===== src/rtl/kgp_pc_pkg.sv =====
// Shared definitions for the PC stage: flag bit positions, branch conditions, PC increment.
// Condition evaluation is shared here so the PC stage and any future users agree on it.
package kgp_pc_pkg;

    localparam int FLAG_C = 3;
    localparam int FLAG_Z = 2;
    localparam int FLAG_S = 1;
    localparam int FLAG_V = 0;

    localparam int PC_INC = 4;

    typedef enum logic [2:0] {
        COND_Z,
        COND_NZ,
        COND_CY,
        COND_NCY,
        COND_S,
        COND_NS,
        COND_V,
        COND_NV
    } cond_e;

    function automatic logic cond_holds(input cond_e cond, input logic [3:0] flag_vec);
        logic hit;
        hit = 1'b0;
        case (cond)
            COND_Z:   hit =  flag_vec[FLAG_Z];
            COND_NZ:  hit = !flag_vec[FLAG_Z];
            COND_CY:  hit =  flag_vec[FLAG_C];
            COND_NCY: hit = !flag_vec[FLAG_C];
            COND_S:   hit =  flag_vec[FLAG_S];
            COND_NS:  hit = !flag_vec[FLAG_S];
            COND_V:   hit =  flag_vec[FLAG_V];
            COND_NV:  hit = !flag_vec[FLAG_V];
            default:  hit = 1'b0;
        endcase
        return hit;
    endfunction

endpackage


===== src/rtl/branch_pc_unit_if.sv =====
// Bundle between the control unit / ALU and the PC stage.
// master: control side driving strobes and targets; slave: the PC stage.
interface branch_pc_unit_if #(
    parameter int PC_W      = 32,
    parameter int RAS_DEPTH = 4
);
    localparam int CNT_W = $clog2(RAS_DEPTH) + 1;

    logic             instr_valid;
    logic             stall;
    logic             b;
    logic             br;
    logic             bz;
    logic             bnz;
    logic             bcy;
    logic             bncy;
    logic             bs;
    logic             bns;
    logic             bv;
    logic             bnv;
    logic             Call;
    logic             Ret;
    logic [PC_W-1:0]  imm_target;
    logic [PC_W-1:0]  reg_target;
    logic             flag_we;
    logic             alu_c;
    logic             alu_z;
    logic             alu_s;
    logic             alu_v;

    logic [PC_W-1:0]  pc;
    logic [PC_W-1:0]  pc_plus4;
    logic [3:0]       flags;
    logic             taken;
    logic [CNT_W-1:0] ras_count;
    logic             ras_overflow;
    logic             ras_underflow;

    modport master (
        output instr_valid, stall, b, br, bz, bnz, bcy, bncy, bs, bns, bv, bnv, Call, Ret,
        output imm_target, reg_target, flag_we, alu_c, alu_z, alu_s, alu_v,
        input  pc, pc_plus4, flags, taken, ras_count, ras_overflow, ras_underflow
    );

    modport slave (
        input  instr_valid, stall, b, br, bz, bnz, bcy, bncy, bs, bns, bv, bnv, Call, Ret,
        input  imm_target, reg_target, flag_we, alu_c, alu_z, alu_s, alu_v,
        output pc, pc_plus4, flags, taken, ras_count, ras_overflow, ras_underflow
    );

endinterface


===== src/rtl/kgp_ras.sv =====
// Circular hardware return-address stack: push overwrites the oldest entry when full,
// pop saturates at empty and pulses underflow.
module kgp_ras #(
    parameter int PC_W  = 32,
    parameter int DEPTH = 4
) (
    input  logic                       clk,
    input  logic                       rst_n,
    input  logic                       push,
    input  logic                       pop,
    input  logic [PC_W-1:0]            push_data,
    output logic [PC_W-1:0]            top,
    output logic                       empty,
    output logic [$clog2(DEPTH):0]     count,
    output logic                       overflow,
    output logic                       underflow
);
    localparam int PTR_W = $clog2(DEPTH);
    localparam int CNT_W = PTR_W + 1;

    logic [PC_W-1:0]  mem [DEPTH];
    logic [PTR_W-1:0] ptr_reg;
    logic [CNT_W-1:0] count_reg;
    logic             overflow_reg;
    logic             underflow_reg;
    logic             full;
    logic             do_push;

    assign empty   = (count_reg == '0);
    assign full    = (count_reg == CNT_W'(DEPTH));
    // Ret beats Call when both are presented, so a pop suppresses the push.
    assign do_push = push && !pop;

    // The top entry must be available in the same cycle as the Ret, so the
    // array is read asynchronously; at this depth it maps to plain registers.
    assign top = mem[ptr_reg - PTR_W'(1)];

    always_ff @(posedge clk) begin
        if (do_push) begin
            mem[ptr_reg] <= push_data;
        end
    end

    always_ff @(posedge clk or negedge rst_n) begin
        if (!rst_n) begin
            ptr_reg       <= '0;
            count_reg     <= '0;
            overflow_reg  <= 1'b0;
            underflow_reg <= 1'b0;
        end else begin
            underflow_reg <= pop && empty;
            if (pop) begin
                if (!empty) begin
                    ptr_reg   <= ptr_reg - PTR_W'(1);
                    count_reg <= count_reg - CNT_W'(1);
                end
            end else if (do_push) begin
                // When full, ptr already addresses the oldest slot.
                ptr_reg <= ptr_reg + PTR_W'(1);
                if (full) begin
                    overflow_reg <= 1'b1;
                end else begin
                    count_reg <= count_reg + CNT_W'(1);
                end
            end
        end
    end

    assign count     = count_reg;
    assign overflow  = overflow_reg;
    assign underflow = underflow_reg;

endmodule


===== src/rtl/branch_pc_unit.sv =====
// Program-counter stage: PC mux, branch-condition evaluation, flag register and RAS.
// Optional KGP_FLAG_FWD_EN forwards same-cycle ALU flags into conditional branches.
module branch_pc_unit
    import kgp_pc_pkg::*;
#(
    parameter int              PC_W      = 32,
    parameter int              RAS_DEPTH = 4,
    parameter logic [PC_W-1:0] RESET_PC  = '0
) (
    input logic             clk,
    input logic             rst_n,
    branch_pc_unit_if.slave bus
);
    localparam logic [PC_W-1:0] ALIGN_MASK = ~PC_W'(3);

    logic [PC_W-1:0] pc_reg;
    logic [3:0]      flags_reg;
    logic            taken_reg;

    logic [PC_W-1:0] pc_plus4;
    logic [PC_W-1:0] pc_next;
    logic            redirect;
    logic            want_push;
    logic            want_pop;
    logic            active;
    logic [3:0]      alu_flags;
    logic [3:0]      eval_flags;
    logic            has_cond;
    cond_e           cond_sel;
    logic            cond_hit;

    logic [PC_W-1:0] ras_top;
    logic            ras_empty;

    assign active    = bus.instr_valid && !bus.stall;
    assign pc_plus4  = pc_reg + PC_W'(PC_INC);
    assign alu_flags = {bus.alu_c, bus.alu_z, bus.alu_s, bus.alu_v};

`ifdef KGP_FLAG_FWD_EN
    assign eval_flags = bus.flag_we ? alu_flags : flags_reg;
`else
    assign eval_flags = flags_reg;
`endif

    always_comb begin
        has_cond = 1'b1;
        cond_sel = COND_Z;
        if      (bus.bz)   cond_sel = COND_Z;
        else if (bus.bnz)  cond_sel = COND_NZ;
        else if (bus.bcy)  cond_sel = COND_CY;
        else if (bus.bncy) cond_sel = COND_NCY;
        else if (bus.bs)   cond_sel = COND_S;
        else if (bus.bns)  cond_sel = COND_NS;
        else if (bus.bv)   cond_sel = COND_V;
        else if (bus.bnv)  cond_sel = COND_NV;
        else               has_cond = 1'b0;
    end

    assign cond_hit = has_cond && cond_holds(cond_sel, eval_flags);

    // An empty-stack Ret still counts as a redirect even though it falls through.
    always_comb begin
        pc_next   = pc_plus4;
        redirect  = 1'b0;
        want_push = 1'b0;
        want_pop  = 1'b0;
        if (bus.Ret) begin
            want_pop = 1'b1;
            redirect = 1'b1;
            if (!ras_empty) pc_next = ras_top & ALIGN_MASK;
        end else if (bus.Call) begin
            want_push = 1'b1;
            redirect  = 1'b1;
            pc_next   = bus.imm_target & ALIGN_MASK;
        end else if (bus.br) begin
            redirect = 1'b1;
            pc_next  = bus.reg_target & ALIGN_MASK;
        end else if (bus.b || cond_hit) begin
            redirect = 1'b1;
            pc_next  = bus.imm_target & ALIGN_MASK;
        end
    end

    kgp_ras #(
        .PC_W  (PC_W),
        .DEPTH (RAS_DEPTH)
    ) u_ras (
        .clk       (clk),
        .rst_n     (rst_n),
        .push      (active && want_push),
        .pop       (active && want_pop),
        .push_data (pc_plus4),
        .top       (ras_top),
        .empty     (ras_empty),
        .count     (bus.ras_count),
        .overflow  (bus.ras_overflow),
        .underflow (bus.ras_underflow)
    );

    always_ff @(posedge clk or negedge rst_n) begin
        if (!rst_n) begin
            pc_reg    <= RESET_PC;
            flags_reg <= '0;
            taken_reg <= 1'b0;
        end else if (active) begin
            pc_reg    <= pc_next;
            taken_reg <= redirect;
            if (bus.flag_we) flags_reg <= alu_flags;
        end else begin
            taken_reg <= 1'b0;
        end
    end

    assign bus.pc       = pc_reg;
    assign bus.pc_plus4 = pc_plus4;
    assign bus.flags    = flags_reg;
    assign bus.taken    = taken_reg;

endmodule


===== src/flat_wrapper.sv =====
// flat-port wrapper written by rule: the top's interface ports become plain ports
module branch_pc_unit_flat import kgp_pc_pkg::*;
#(
    parameter int              PC_W      = 32,
    parameter int              RAS_DEPTH = 4,
    parameter logic [PC_W-1:0] RESET_PC  = '0
)
  (clk, rst_n, bus_instr_valid, bus_stall, bus_b, bus_br, bus_bz, bus_bnz, bus_bcy, bus_bncy, bus_bs, bus_bns, bus_bv, bus_bnv, bus_Call, bus_Ret, bus_imm_target, bus_reg_target, bus_flag_we, bus_alu_c, bus_alu_z, bus_alu_s, bus_alu_v, bus_pc, bus_pc_plus4, bus_flags, bus_taken, bus_ras_count, bus_ras_overflow, bus_ras_underflow);
  branch_pc_unit_if #(.PC_W(PC_W), .RAS_DEPTH(RAS_DEPTH)) bus_i ();
  input logic clk;
  input logic rst_n;
  input wire logic [$bits(bus_i.instr_valid)-1:0] bus_instr_valid;
  input wire logic [$bits(bus_i.stall)-1:0] bus_stall;
  input wire logic [$bits(bus_i.b)-1:0] bus_b;
  input wire logic [$bits(bus_i.br)-1:0] bus_br;
  input wire logic [$bits(bus_i.bz)-1:0] bus_bz;
  input wire logic [$bits(bus_i.bnz)-1:0] bus_bnz;
  input wire logic [$bits(bus_i.bcy)-1:0] bus_bcy;
  input wire logic [$bits(bus_i.bncy)-1:0] bus_bncy;
  input wire logic [$bits(bus_i.bs)-1:0] bus_bs;
  input wire logic [$bits(bus_i.bns)-1:0] bus_bns;
  input wire logic [$bits(bus_i.bv)-1:0] bus_bv;
  input wire logic [$bits(bus_i.bnv)-1:0] bus_bnv;
  input wire logic [$bits(bus_i.Call)-1:0] bus_Call;
  input wire logic [$bits(bus_i.Ret)-1:0] bus_Ret;
  input wire logic [$bits(bus_i.imm_target)-1:0] bus_imm_target;
  input wire logic [$bits(bus_i.reg_target)-1:0] bus_reg_target;
  input wire logic [$bits(bus_i.flag_we)-1:0] bus_flag_we;
  input wire logic [$bits(bus_i.alu_c)-1:0] bus_alu_c;
  input wire logic [$bits(bus_i.alu_z)-1:0] bus_alu_z;
  input wire logic [$bits(bus_i.alu_s)-1:0] bus_alu_s;
  input wire logic [$bits(bus_i.alu_v)-1:0] bus_alu_v;
  output wire logic [$bits(bus_i.pc)-1:0] bus_pc;
  output wire logic [$bits(bus_i.pc_plus4)-1:0] bus_pc_plus4;
  output wire logic [$bits(bus_i.flags)-1:0] bus_flags;
  output wire logic [$bits(bus_i.taken)-1:0] bus_taken;
  output wire logic [$bits(bus_i.ras_count)-1:0] bus_ras_count;
  output wire logic [$bits(bus_i.ras_overflow)-1:0] bus_ras_overflow;
  output wire logic [$bits(bus_i.ras_underflow)-1:0] bus_ras_underflow;
  assign bus_i.instr_valid = bus_instr_valid;
  assign bus_i.stall = bus_stall;
  assign bus_i.b = bus_b;
  assign bus_i.br = bus_br;
  assign bus_i.bz = bus_bz;
  assign bus_i.bnz = bus_bnz;
  assign bus_i.bcy = bus_bcy;
  assign bus_i.bncy = bus_bncy;
  assign bus_i.bs = bus_bs;
  assign bus_i.bns = bus_bns;
  assign bus_i.bv = bus_bv;
  assign bus_i.bnv = bus_bnv;
  assign bus_i.Call = bus_Call;
  assign bus_i.Ret = bus_Ret;
  assign bus_i.imm_target = bus_imm_target;
  assign bus_i.reg_target = bus_reg_target;
  assign bus_i.flag_we = bus_flag_we;
  assign bus_i.alu_c = bus_alu_c;
  assign bus_i.alu_z = bus_alu_z;
  assign bus_i.alu_s = bus_alu_s;
  assign bus_i.alu_v = bus_alu_v;
  assign bus_pc = bus_i.pc;
  assign bus_pc_plus4 = bus_i.pc_plus4;
  assign bus_flags = bus_i.flags;
  assign bus_taken = bus_i.taken;
  assign bus_ras_count = bus_i.ras_count;
  assign bus_ras_overflow = bus_i.ras_overflow;
  assign bus_ras_underflow = bus_i.ras_underflow;
  branch_pc_unit #(.PC_W(PC_W), .RAS_DEPTH(RAS_DEPTH), .RESET_PC(RESET_PC)) u_core (.clk(clk), .rst_n(rst_n), .bus(bus_i));
endmodule

===== config.mk =====
export PLATFORM = asap7
export DESIGN_NAME = branch_pc_unit_flat
export DESIGN_NICKNAME = d
export VERILOG_FILES = /design/src/rtl/kgp_pc_pkg.sv /design/src/rtl/branch_pc_unit_if.sv /design/src/rtl/kgp_ras.sv /design/src/rtl/branch_pc_unit.sv /design/src/flat_wrapper.sv
export SDC_FILE = /design/constraint.sdc
export NUM_CORES = 1
export LEC_CHECK = 0
export BUFFER_PORTS_ARGS = -buffer_cell BUFx3_ASAP7_75t_R
export CORE_UTILIZATION = 58
export CORNER = WC
export DETAILED_ROUTE_END_ITERATION = 6
export GPL_TIMING_DRIVEN = 0
export MAX_ROUTING_LAYER = M5
export PLACE_DENSITY_LB_ADDON = 0.3
export REMOVE_ABC_BUFFERS = 1
export SYNTH_ARGS = -nofsm -noshare
export SYNTH_HDL_FRONTEND = slang
export SYNTH_SLANG_ARGS = --single-unit
export TNS_END_PERCENT = 50

===== constraint.sdc =====
# times in ps, capacitances in fF
create_clock -name clk -period 870 [get_ports clk]
set_input_delay 43.5 -clock clk [delete_from_list [all_inputs] [get_ports clk]]
set_output_delay 43.5 -clock clk [all_outputs]
set_load 0.5 [all_outputs]

===== asap7_excerpts/config.mk =====
# From asap7/config.mk (excerpt)
# A value set with ?= is a default, which the design's own settings replace.
export DONT_USE_CELLS          = *x1p*_ASAP7* *xp*_ASAP7*
export DONT_USE_CELLS          += SDF* ICG*
export IO_PLACER_H             ?= M4
export IO_PLACER_V             ?= M5
export MIN_ROUTING_LAYER       ?= M2
export MIN_CLK_ROUTING_LAYER   ?= M4
export MAX_ROUTING_LAYER       ?= M7

===== asap7_excerpts/tech.lef =====
# From asap7/lef/asap7_tech_1x_201209.lef (excerpt)
LAYER M1
  TYPE ROUTING ;
  DIRECTION VERTICAL ;
  PITCH 0.036 ;
  WIDTH 0.018 ;
END M1
LAYER M2
  TYPE ROUTING ;
  DIRECTION HORIZONTAL ;
  WIDTH 0.018 ;
  PITCH 0.045 0.036 ;
END M2
LAYER M3
  TYPE ROUTING ;
  DIRECTION VERTICAL ;
  PITCH 0.036 ;
  WIDTH 0.018 ;
END M3
LAYER M4
  TYPE ROUTING ;
  DIRECTION HORIZONTAL ;
  PITCH 0.048 ;
  WIDTH 0.024 ;
END M4
LAYER M5
  TYPE ROUTING ;
  DIRECTION VERTICAL ;
  PITCH 0.048 ;
  WIDTH 0.024 ;
END M5
LAYER M6
  TYPE ROUTING ;
  DIRECTION HORIZONTAL ;
  PITCH 0.064 ;
  WIDTH 0.032 ;
END M6
LAYER M7
  TYPE ROUTING ;
  DIRECTION VERTICAL ;
  PITCH 0.064 ;
  WIDTH 0.032 ;
  TYPE ROUTING ;
  DIRECTION VERTICAL ;
END M7
# From asap7/lef/asap7sc7p5t_28_R_1x_220121a.lef (excerpt)
SITE asap7sc7p5t
  CLASS CORE ;
  SIZE 0.054 BY 0.270 ;
END asap7sc7p5t

===== asap7_excerpts/setRC.tcl =====
# From asap7/setRC.tcl (excerpt)
# Resistance in kohm and capacitance in fF, per um of wire. Final timing uses extracted values instead.
set_layer_rc -layer M2 -resistance 4.62311E-02 -capacitance 1.84542E-01
set_layer_rc -layer M3 -resistance 3.63251E-02 -capacitance 1.53955E-01
set_layer_rc -layer M4 -resistance 2.03083E-02 -capacitance 1.89434E-01
set_layer_rc -layer M5 -resistance 1.93005E-02 -capacitance 1.71593E-01
set_layer_rc -layer M6 -resistance 1.18619E-02 -capacitance 1.76146E-01
set_layer_rc -layer M7 -resistance 1.25311E-02 -capacitance 1.47030E-01
set_wire_rc -signal -resistance 3.23151E-02 -capacitance 1.73323E-01
set_wire_rc -clock -resistance 5.13971E-02 -capacitance 1.44549E-01

===== asap7_excerpts/cells.lib =====
/* Parts of the Liberty data used for synthesis and timing (excerpt, values as in the source).
   Cells: for some kinds of gate, the type with the most total area after synthesis. It also covers
   part of the worst setup path after synthesis. Delay tables are given for some arcs of that path.
   All files have the units and conditions of the first. Everything else is left out. */
/* asap7/lib/NLDM/asap7sc7p5t_AO_RVT_SS_nldm_211120.lib.gz */
library (asap7sc7p5t_AO_RVT_SS_nldm_211120) {
  delay_model : table_lookup;
  capacitive_load_unit (1,ff);
  leakage_power_unit : "1pW";
  time_unit : "1ps";
  voltage_unit : "1V";
  nom_temperature : 100;
  nom_voltage : 0.63;
  operating_conditions (PVT_0P63V_100C) {
    process : 1;
    temperature : 100;
    voltage : 0.63;
  }
  cell (AO21x1_ASAP7_75t_R) {
    area : 0.08748;
    leakage_power () {
      value : 1595.57;
    }
    pin (Y) {
      direction : output;
      function : "(A1 * A2) + (B)";
      max_capacitance : 46.08;
    }
    pin (A1) {
      direction : input;
      capacitance : 0.514506;
    }
    pin (A2) {
      direction : input;
      capacitance : 0.528252;
    }
    pin (B) {
      direction : input;
      capacitance : 0.529141;
    }
  }
}
/* asap7/lib/NLDM/asap7sc7p5t_INVBUF_RVT_SS_nldm_220122.lib.gz */
library (asap7sc7p5t_INVBUF_RVT_SS_nldm_211120) {
  lu_table_template (delay_template_7x7_x1) {
    variable_1 : input_net_transition;
    variable_2 : total_output_net_capacitance;
  }
  cell (BUFx2_ASAP7_75t_R) {
    area : 0.0729;
    pin (Y) {
      direction : output;
      function : "A";
      max_capacitance : 92.16;
      timing () {
        related_pin : "A";
        timing_sense : positive_unate;
        timing_type : combinational;
        cell_fall (delay_template_7x7_x1) {
          index_1 ("5, 10, 20, 40, 80, 160, 320");
          index_2 ("1.44, 2.88, 5.76, 11.52, 23.04, 46.08, 92.16");
          values ( \
            "27.6902, 32.3373, 40.2369, 54.6986, 82.7959, 138.678, 250.223", \
            "29.3422, 33.9744, 41.8852, 56.3616, 84.4575, 140.361, 251.908", \
            "32.9584, 37.607, 45.5072, 60.0092, 88.1342, 144.035, 255.588", \
            "39.9892, 44.6455, 52.5143, 66.8659, 94.9252, 150.788, 262.339", \
            "51.0861, 56.051, 64.2226, 78.8034, 106.827, 162.144, 273.686", \
            "65.5947, 71.0918, 79.6918, 94.6481, 122.853, 178.479, 288.892", \
            "84.2326, 90.3932, 99.7744, 115.247, 143.56, 199.475, 310.949" \
          );
        }
      }
    }
    pin (A) {
      direction : input;
      capacitance : 0.5065;
    }
  }
}
/* asap7/lib/NLDM/asap7sc7p5t_OA_RVT_SS_nldm_211120.lib.gz */
library (asap7sc7p5t_OA_RVT_SS_nldm_211120) {
  lu_table_template (delay_template_7x7_x1) {
    variable_1 : input_net_transition;
    variable_2 : total_output_net_capacitance;
  }
  cell (OA211x2_ASAP7_75t_R) {
    area : 0.11664;
    leakage_power () {
      value : 2244.72;
    }
    pin (Y) {
      direction : output;
      function : "(A1 * B * C) + (A2 * B * C)";
      max_capacitance : 92.16;
      timing () {
        related_pin : "A1";
        timing_sense : positive_unate;
        timing_type : combinational;
        cell_fall (delay_template_7x7_x1) {
          index_1 ("5, 10, 20, 40, 80, 160, 320");
          index_2 ("1.44, 2.88, 5.76, 11.52, 23.04, 46.08, 92.16");
          values ( \
            "48.7493, 54.8439, 64.547, 80.7502, 109.99, 166.318, 278.167", \
            "49.9649, 56.0692, 65.7736, 81.9416, 111.195, 167.538, 279.357", \
            "52.2261, 58.3237, 67.9616, 84.1614, 113.373, 169.702, 281.57", \
            "56.8861, 62.9885, 72.6912, 88.8438, 118.083, 174.419, 286.267", \
            "65.9658, 72.1268, 81.8807, 97.9023, 127.023, 183.384, 295.138", \
            "79.7234, 86.2773, 96.5354, 113.163, 142.785, 199.203, 310.913", \
            "99.7409, 106.917, 117.877, 135.451, 165.633, 221.99, 334.234" \
          );
        }
      }
    }
    pin (A1) {
      direction : input;
      capacitance : 0.452518;
    }
    pin (A2) {
      direction : input;
      capacitance : 0.481403;
    }
    pin (B) {
      direction : input;
      capacitance : 0.364942;
    }
    pin (C) {
      direction : input;
      capacitance : 0.375156;
    }
  }
}
/* asap7/lib/NLDM/asap7sc7p5t_SEQ_RVT_SS_nldm_220123.lib */
library (asap7sc7p5t_SEQ_RVT_SS_nldm_220123) {
  cell (DFFHQNx1_ASAP7_75t_R) {
    area : 0.2916;
    leakage_power () {
      value : 3148.24;
    }
    pin (QN) {
      direction : output;
      function : "IQN";
      max_capacitance : 46.08;
    }
    pin (CLK) {
      direction : input;
      capacitance : 0.446638;
    }
    pin (D) {
      direction : input;
      capacitance : 0.524726;
    }
    ff (IQN,IQNN) {
      clocked_on : "CLK";
      next_state : "!D";
    }
  }
}
/* asap7/lib/NLDM/asap7sc7p5t_SIMPLE_RVT_SS_nldm_211120.lib.gz */
library (asap7sc7p5t_SIMPLE_RVT_SS_nldm_211120) {
  cell (AND2x2_ASAP7_75t_R) {
    area : 0.08748;
    leakage_power () {
      value : 2258.46;
    }
    pin (Y) {
      direction : output;
      function : "(A * B)";
      max_capacitance : 92.16;
    }
    pin (A) {
      direction : input;
      capacitance : 0.447496;
    }
    pin (B) {
      direction : input;
      capacitance : 0.490388;
    }
  }
  cell (NOR2x1_ASAP7_75t_R) {
    area : 0.08748;
    leakage_power () {
      value : 1352.53;
    }
    pin (Y) {
      direction : output;
      function : "(!A * !B)";
      max_capacitance : 46.08;
    }
    pin (A) {
      direction : input;
      capacitance : 0.940205;
    }
    pin (B) {
      direction : input;
      capacitance : 0.955654;
    }
  }
}

**Word-level counts from Yosys, hierarchy flattened**

Memory sizes are Yosys's and may differ from the RTL's.
Cells that the tools add are included.

- Input bits: 85
- Bits in registers: 44
- Output and inout bits: 74
- Memories kept: 1
- Memory bits (writable): 128
- Logic and storage cells: 83

Memory list:

| name | depth | width | read ports | clocked after memory_dff | write ports | line | RTL |
|---|---|---|---|---|---|---|---|
| u_core.u_ras.mem | 4 | 32 | 1 | 0 | 1 | kgp_ras.sv:21 | `logic [PC_W-1:0] mem [DEPTH];` |

- Reduce and logical (&&, ||, !) cells: 20
- $add $sub $neg: 5
- Equality and inequality tests: 10
- Bitwise logic cells: 1
- Muxes and demuxes: 39

Operators by type and width:

| operator | count |
|---|---|
| two-way mux 32 bit | 5 |
| two-way mux 3 bit | 12 |
| adder 32 x 3 -> 32 bit, second input constant | 1 |
| two-way mux 1 bit | 18 |
| equality test 3 bit, second input constant | 5 |
| case mux 1 bit (8 select lines) | 1 |
| equality test 3 x 2 -> 1 bit, second input constant | 2 |
| logical AND 1 bit | 6 |
| zero test 1 bit | 6 |
| zero test 3 bit | 2 |
| two-way mux 2 bit | 3 |
| AND reduction 3 bit | 2 |
| inequality test 2 bit, second input constant | 2 |
| AND reduction 2 bit | 2 |
| adder 3 x 1 -> 3 bit, second input constant | 1 |
| equality test 3 x 1 -> 1 bit, second input constant | 1 |
| subtractor 3 x 1 -> 3 bit, second input constant | 1 |
| adder 2 x 1 -> 2 bit, second input constant | 1 |
| nonzero test 2 bit | 1 |
| subtractor 2 x 1 -> 2 bit, second input constant | 1 |
| logical OR 1 bit | 1 |
| NOT 1 bit | 1 |

**Logic depth before layout (Yosys ltp)**

- Depth after elaboration: 17
- Depth in mapped cells: 10
- Depth with buffers taken out: 8

**Modules after synthesis**

From an unflattened synthesis, not the netlist that was laid out.

- Cell total of the unflattened synthesis: 1,147
- Area total of the unflattened synthesis: 145.610 um^2

By module, submodules not included:

| module | cells an instance | area an instance (um^2) | instances | sequential area each (um^2) |
|---|---|---|---|---|
| kgp_ras | 676 | 89.827 | 1 | 39.978 |
| branch_pc_unit | 471 | 55.783 | 1 | 13.268 |

**Least setup slack after synthesis**

OpenSTA, ideal clock, no wires.

- Path kind: register to register
- From: register u_core.pc_reg[2] (netlist: u_core.bus.pc[2])
- To: register u_core.pc_reg[26] (netlist: u_core.bus.pc[26])
- Slack: 197.2 ps
- Cell stages (with the launch flop): 11
- Clock period less this slack: 672.8 ps
- Data required time: 858.8 ps
- Setup time: 11.2 ps
- Path buffers: 2
- Data arrival time: 661.6 ps
- Cells stage by stage: DFFASRHQNx1 -> BUFx3 -> OR5x1 -> OR5x1 -> OR3x1 -> OR3x1 -> XNOR2x2 -> OA211x2 -> OR4x1 -> OA211x2 -> BUFx2

- Word-level cells in the longest chain between the ends: 5
- Elaborated cells between the ends (all ways): 6
- Those cells by class: 1 x add/sub; 5 x mux

RTL lines:

| item | line | RTL |
|---|---|---|
| start: declaration | branch_pc_unit.sv:16 | `logic [PC_W-1:0] pc_reg;` |
| start signal: assignment | branch_pc_unit.sv:106 | `pc_reg <= pc_next;` |
| adder 32 x 3 -> 32 bit * | branch_pc_unit.sv:36 | `assign pc_plus4 = pc_reg + PC_W'(PC_INC);` |
| named net bus_pc_plus4[26] | flat_wrapper.sv:34 | `output wire logic [$bits(bus_i.pc_plus4)-1:0] bus_pc_plus4;` |
| two-way mux 32 bit | branch_pc_unit.sv:78 | `end else if (bus.b \|\| cond_hit) begin` |
| two-way mux 32 bit | branch_pc_unit.sv:75 | `end else if (bus.br) begin` |
| two-way mux 32 bit | branch_pc_unit.sv:71 | `end else if (bus.Call) begin` |
| two-way mux 32 bit * | branch_pc_unit.sv:67 | `if (bus.Ret) begin` |

The timed path passes the listed nets; every way through them passes the cells marked *.
A chain may end at the register's enable or synchronous reset.

**Worst setup path after layout**

- From: register u_core.pc_reg[2] (netlist: u_core.bus.pc[2])
- To: output port bus_pc_plus4[28]

- Word-level cells in the longest chain between the ends: 1

RTL lines:

| item | line |
|---|---|
| adder 32 x 3 -> 32 bit | branch_pc_unit.sv:36 |
| end: declaration | flat_wrapper.sv:34 |

No other way between the ends.

**The excerpt's cells in the synthesized netlist**

Cells by type:

| library cell | count | total area (um^2) |
|---|---|---|
| DFFHQNx1 | 120 | 34.992 |
| AO21x1 | 143 | 12.510 |
| OA211x2 | 97 | 11.314 |
| NOR2x1 | 99 | 8.661 |
| AND2x2 | 77 | 6.736 |
| BUFx2 | 91 | 6.634 |
| types not in the excerpt (28) | 480 | 56.118 |
| all cells | 1,107 | 136.965 |

**Worst setup path after synthesis, arc by arc**

OpenSTA, ideal clock, no wires.

- Path kind: register to register
- Launch clock arrival: 0.0 ps

Arc by arc:

| library cell | pins | transitions | slew at the input (ps) | output load (fF) | cell delay (ps) |
|---|---|---|---|---|---|
| DFFASRHQNx1 | CLK to QN | rise to fall | 0.0 | 1.09 | 83.3 |
| BUFx3 | A to Y | fall to fall | 40.1 | 4.81 | 44.2 |
| OR5x1 | A to Y | fall to fall | 23.8 | 3.15 | 81.6 |
| OR5x1 | E to Y | fall to fall | 51.6 | 3.06 | 97.7 |
| OR3x1 | A to Y | fall to fall | 51.0 | 2.16 | 61.5 |
| OR3x1 | C to Y | fall to fall | 33.5 | 1.21 | 52.5 |
| XNOR2x2 | B to Y | fall to fall | 24.7 | 3.42 | 51.7 |
| OA211x2 | A1 to Y | fall to fall | 28.7 | 1.02 | 52.5 |
| OR4x1 | B to Y | fall to fall | 22.4 | 0.36 | 53.6 |
| OA211x2 | B to Y | fall to fall | 18.6 | 0.51 | 53.1 |
| BUFx2 | A to Y | fall to fall | 19.7 | 0.52 | 29.9 |

- Data arrival time: 661.6 ps
- Data required time: 858.8 ps
- Slack: 197.2 ps

==> results.md <==
* Aggregate negative setup slack at 0 ps
* Power Internal at 721 µW
* Leak Pwr at 1890 nW
* Max clock buf depth at 2
* Multi-input gate area at 74.3 µm²
* Main synth FF type: DFFHQNx1
* RSZ-0062 raised after global routing: no
* Area grow syn2layout at 19.6%
* Commonest non-fill, non-tap cell in the layout: BUFx3
* Sw frac at 0.316
* Mapped Cells at 1107
* Net Switching at 334 µW
* Initial Utilization at 0.591
* Min cycle time layout at 787 ps
* Worst-Margin Slew at 312 ps
* Clk slew on worst S/H paths at 24 ps
* WHS at 6.92 ps
* Sequential share of the synthesized area at 0.372
* Max IR drop VDD at 2570 µV
* Routed wl M4 at 375 µm
* Die W at 17.4 µm
* Clock sink count at 162
* Initial DRT Pass Iterations at 6
* Critical path startpoint category: flip-flop
* Top-level I/O count at 159
* FP Rows at 56
* Netlist cell types at 34
* Largest net degree at the start of global routing at 45
* Setup CP Type: flip-flop to primary output
* GR Util All Layers at 0.169
* Vias in the first global route at 10189
* Total vias in the final route at 10837
* Setup crit end kind: primary output
* Wire per inst at 2.27 µm
* First-pass GRT wire length at 5060 µm
* Min-Delay Path Class: input port to flip-flop
* Clk network pwr share at 0.171
* Max Freq at 1270 MHz
* GPL Wtd Cong at 0.604
* Die Ht at 17.4 µm
* Worst skew pair latency at 125 ps
* Critical path arrival at 744 ps
* Worst reg2reg path depth at 8
* Detailed Place HPWL at 2230 µm
* Wl on M2 at 1170 µm
* WL final at 3240 µm
* I/O Buffers at 150
* Crit Path Max Fanout at 10
* H-tree Lvls at 4
* Num CTS Buffers at 17
* Worst Skew at 8.22 ps
* Seq pwr share at 0.359
* Die area at 302 µm²
* CTS tree: built
* Filler cell count at 1174
* Status: finished, final reports clean
* Critical path data required time at 827 ps
* Yosys reg bits at 162
* Largest register FFs at 120
* Max-slew violations at 0
* Highest Signal Layer: M5
* Ys async rst share at 0.259
* Power Dens Cells at 6460 nW/µm²
* Routed wl M3 at 1610 µm
* Hold Vio Cnt, Final at 0
* Commonest cells after routing, fill and taps aside: BUFx3 (150), AO21x1 (143), DFFHQNx1 (120)
* WHS Path Cells at 3
* Core area at 232 µm²
* Syn avg cell area at 0.124 µm²
* Fin nets at 1391
* Initial DRC Count at 216
* Reg2Reg Setup Slack at 138 ps
* Hold EP: u_core.bus.pc[6]$_DFFE_PN0P_
* Relative slew slack at 0.0258
* RR Startpoint: u_core.bus.pc[2]$_DFFE_PN0P_
* Hold Startpoint: bus_imm_target[6]
* Root Buffer: BUFx4
* Ys Warns at 1
* Fraction of layout cells with a size suffix above 1 at 0.384
* Finish-stage setup viols at 0
* Ant diodes at 0
* FF+latch area at 50.9 µm²
* Antenna Nets Post-Route at 0
* Grt ovf at 0
* Gate power share at 0.470
* Via/cell ratio at 7.58
* Residual DRC at 0
* Final cycle utilization of the critical path at 0.905
* Reg2reg end: u_core.bus.pc[28]$_DFFE_PN0P_
* Synthesized cell area at 137 µm²
* Final core occ at 0.706
* Max_cap viols at 0
## per-stage QoR
stage	std cells	cell area [µm²]	power [mW]	worst slack (ps)
after detailed placement	1361	155	0.872	149
after CTS	1429	164	1.06	82.5
after global placement	1321	149	0.858	-474
after floorplan	1059	132	0.755	-211
final	1430	164	1.06	82.6
after global routing	1430	164	1.09	54.4
## power groups by stage
stage / clock, mW / sequential, mW / combinational [mW]
2_1_floorplan: 0 / 0.397 / 0.357
3_3_place_gp: 0 / 0.408 / 0.449
3_5_place_dp: 0 / 0.384 / 0.488
4_1_cts: 0.181 / 0.379 / 0.495
5_1_grt: 0.186 / 0.384 / 0.520
6_report: 0.181 / 0.379 / 0.497
## critical path: stages, from the launching register on
cell         delay (ps)
DFFASRHQNx1         139
OR5x1               106
OR5x1               113
OR4x1                91
OR4x1                67
XNOR2x2              63
BUFx3                35
## worst max-delay path by stage
| stage | from | to | cells past startpoint |
|---|---|---|---|
| 2_1_floorplan | u_core.u_ras.ptr_reg[0]$_DFFE_PN0P_ | u_core.u_ras.mem[0][3]$_DFFE_PP_ | 3 |
| 3_3_place_gp | u_core.u_ras.ptr_reg[0]$_DFFE_PN0P_ | u_core.u_ras.mem[0][3]$_DFFE_PP_ | 3 |
| 6_report | u_core.bus.pc[2]$_DFFE_PN0P_ | bus_pc_plus4[28] | 6 |
| 5_1_grt | u_core.bus.pc[2]$_DFFE_PN0P_ | bus_pc_plus4[28] | 6 |
| 3_5_place_dp | u_core.bus.pc[2]$_DFFE_PN0P_ | u_core.bus.pc[28]$_DFFE_PN0P_ | 8 |
| 4_1_cts | u_core.bus.pc[2]$_DFFE_PN0P_ | bus_pc_plus4[28] | 6 |
## routing by layer
layer	track usage	up-vias
M6	-	0
M3	0.272	732
M1	-	4162
M4	0.0341	95
M5	0.0301	0
M7	-	-
M2	0.296	5848
## kinds of logic after synthesis
kind of cell | count (synthesis) | synth area share
compound gates | 333 | 0.265
buf+inv | 204 | 0.0848
other cells | 2 | 0.000639
flops | 162 | 0.372
xor+xnor | 25 | 0.0293
simple gates | 381 | 0.248
## final cells by class
type | count | share of cell area
clock inverter | 3 | 0.00134
tie | 46 | 0.0123
sequential | 162 | 0.311
tap | 112 | 0.0199
clock buffer | 28 | 0.0370
inverter | 112 | 0.0299
multi-input combinational | 739 | 0.454
timing repair buffer | 228 | 0.135
## cells in the mapped netlist (all sizes together) (39+ instances only)
cell type  number  area, µm²
AO221          39       5.69
INV           112       4.90
OR3            58       5.07
NAND2          77       6.74
AND2           77       6.74
NOR2           99       8.66
DFFASRHQN      42       15.9
OA211          97       11.3
DFFHQN        120       35.0
AO21          143       12.5
BUF            92       6.72
## repair_timing
action                                  in CTS  in global routing
endpoints found under the hold margin       56                  1
hold buffers                                37                  1
endpoints found under the setup margin       0                  0
setup buffers                                0                  0
Power figures use the tool's default switching activity.
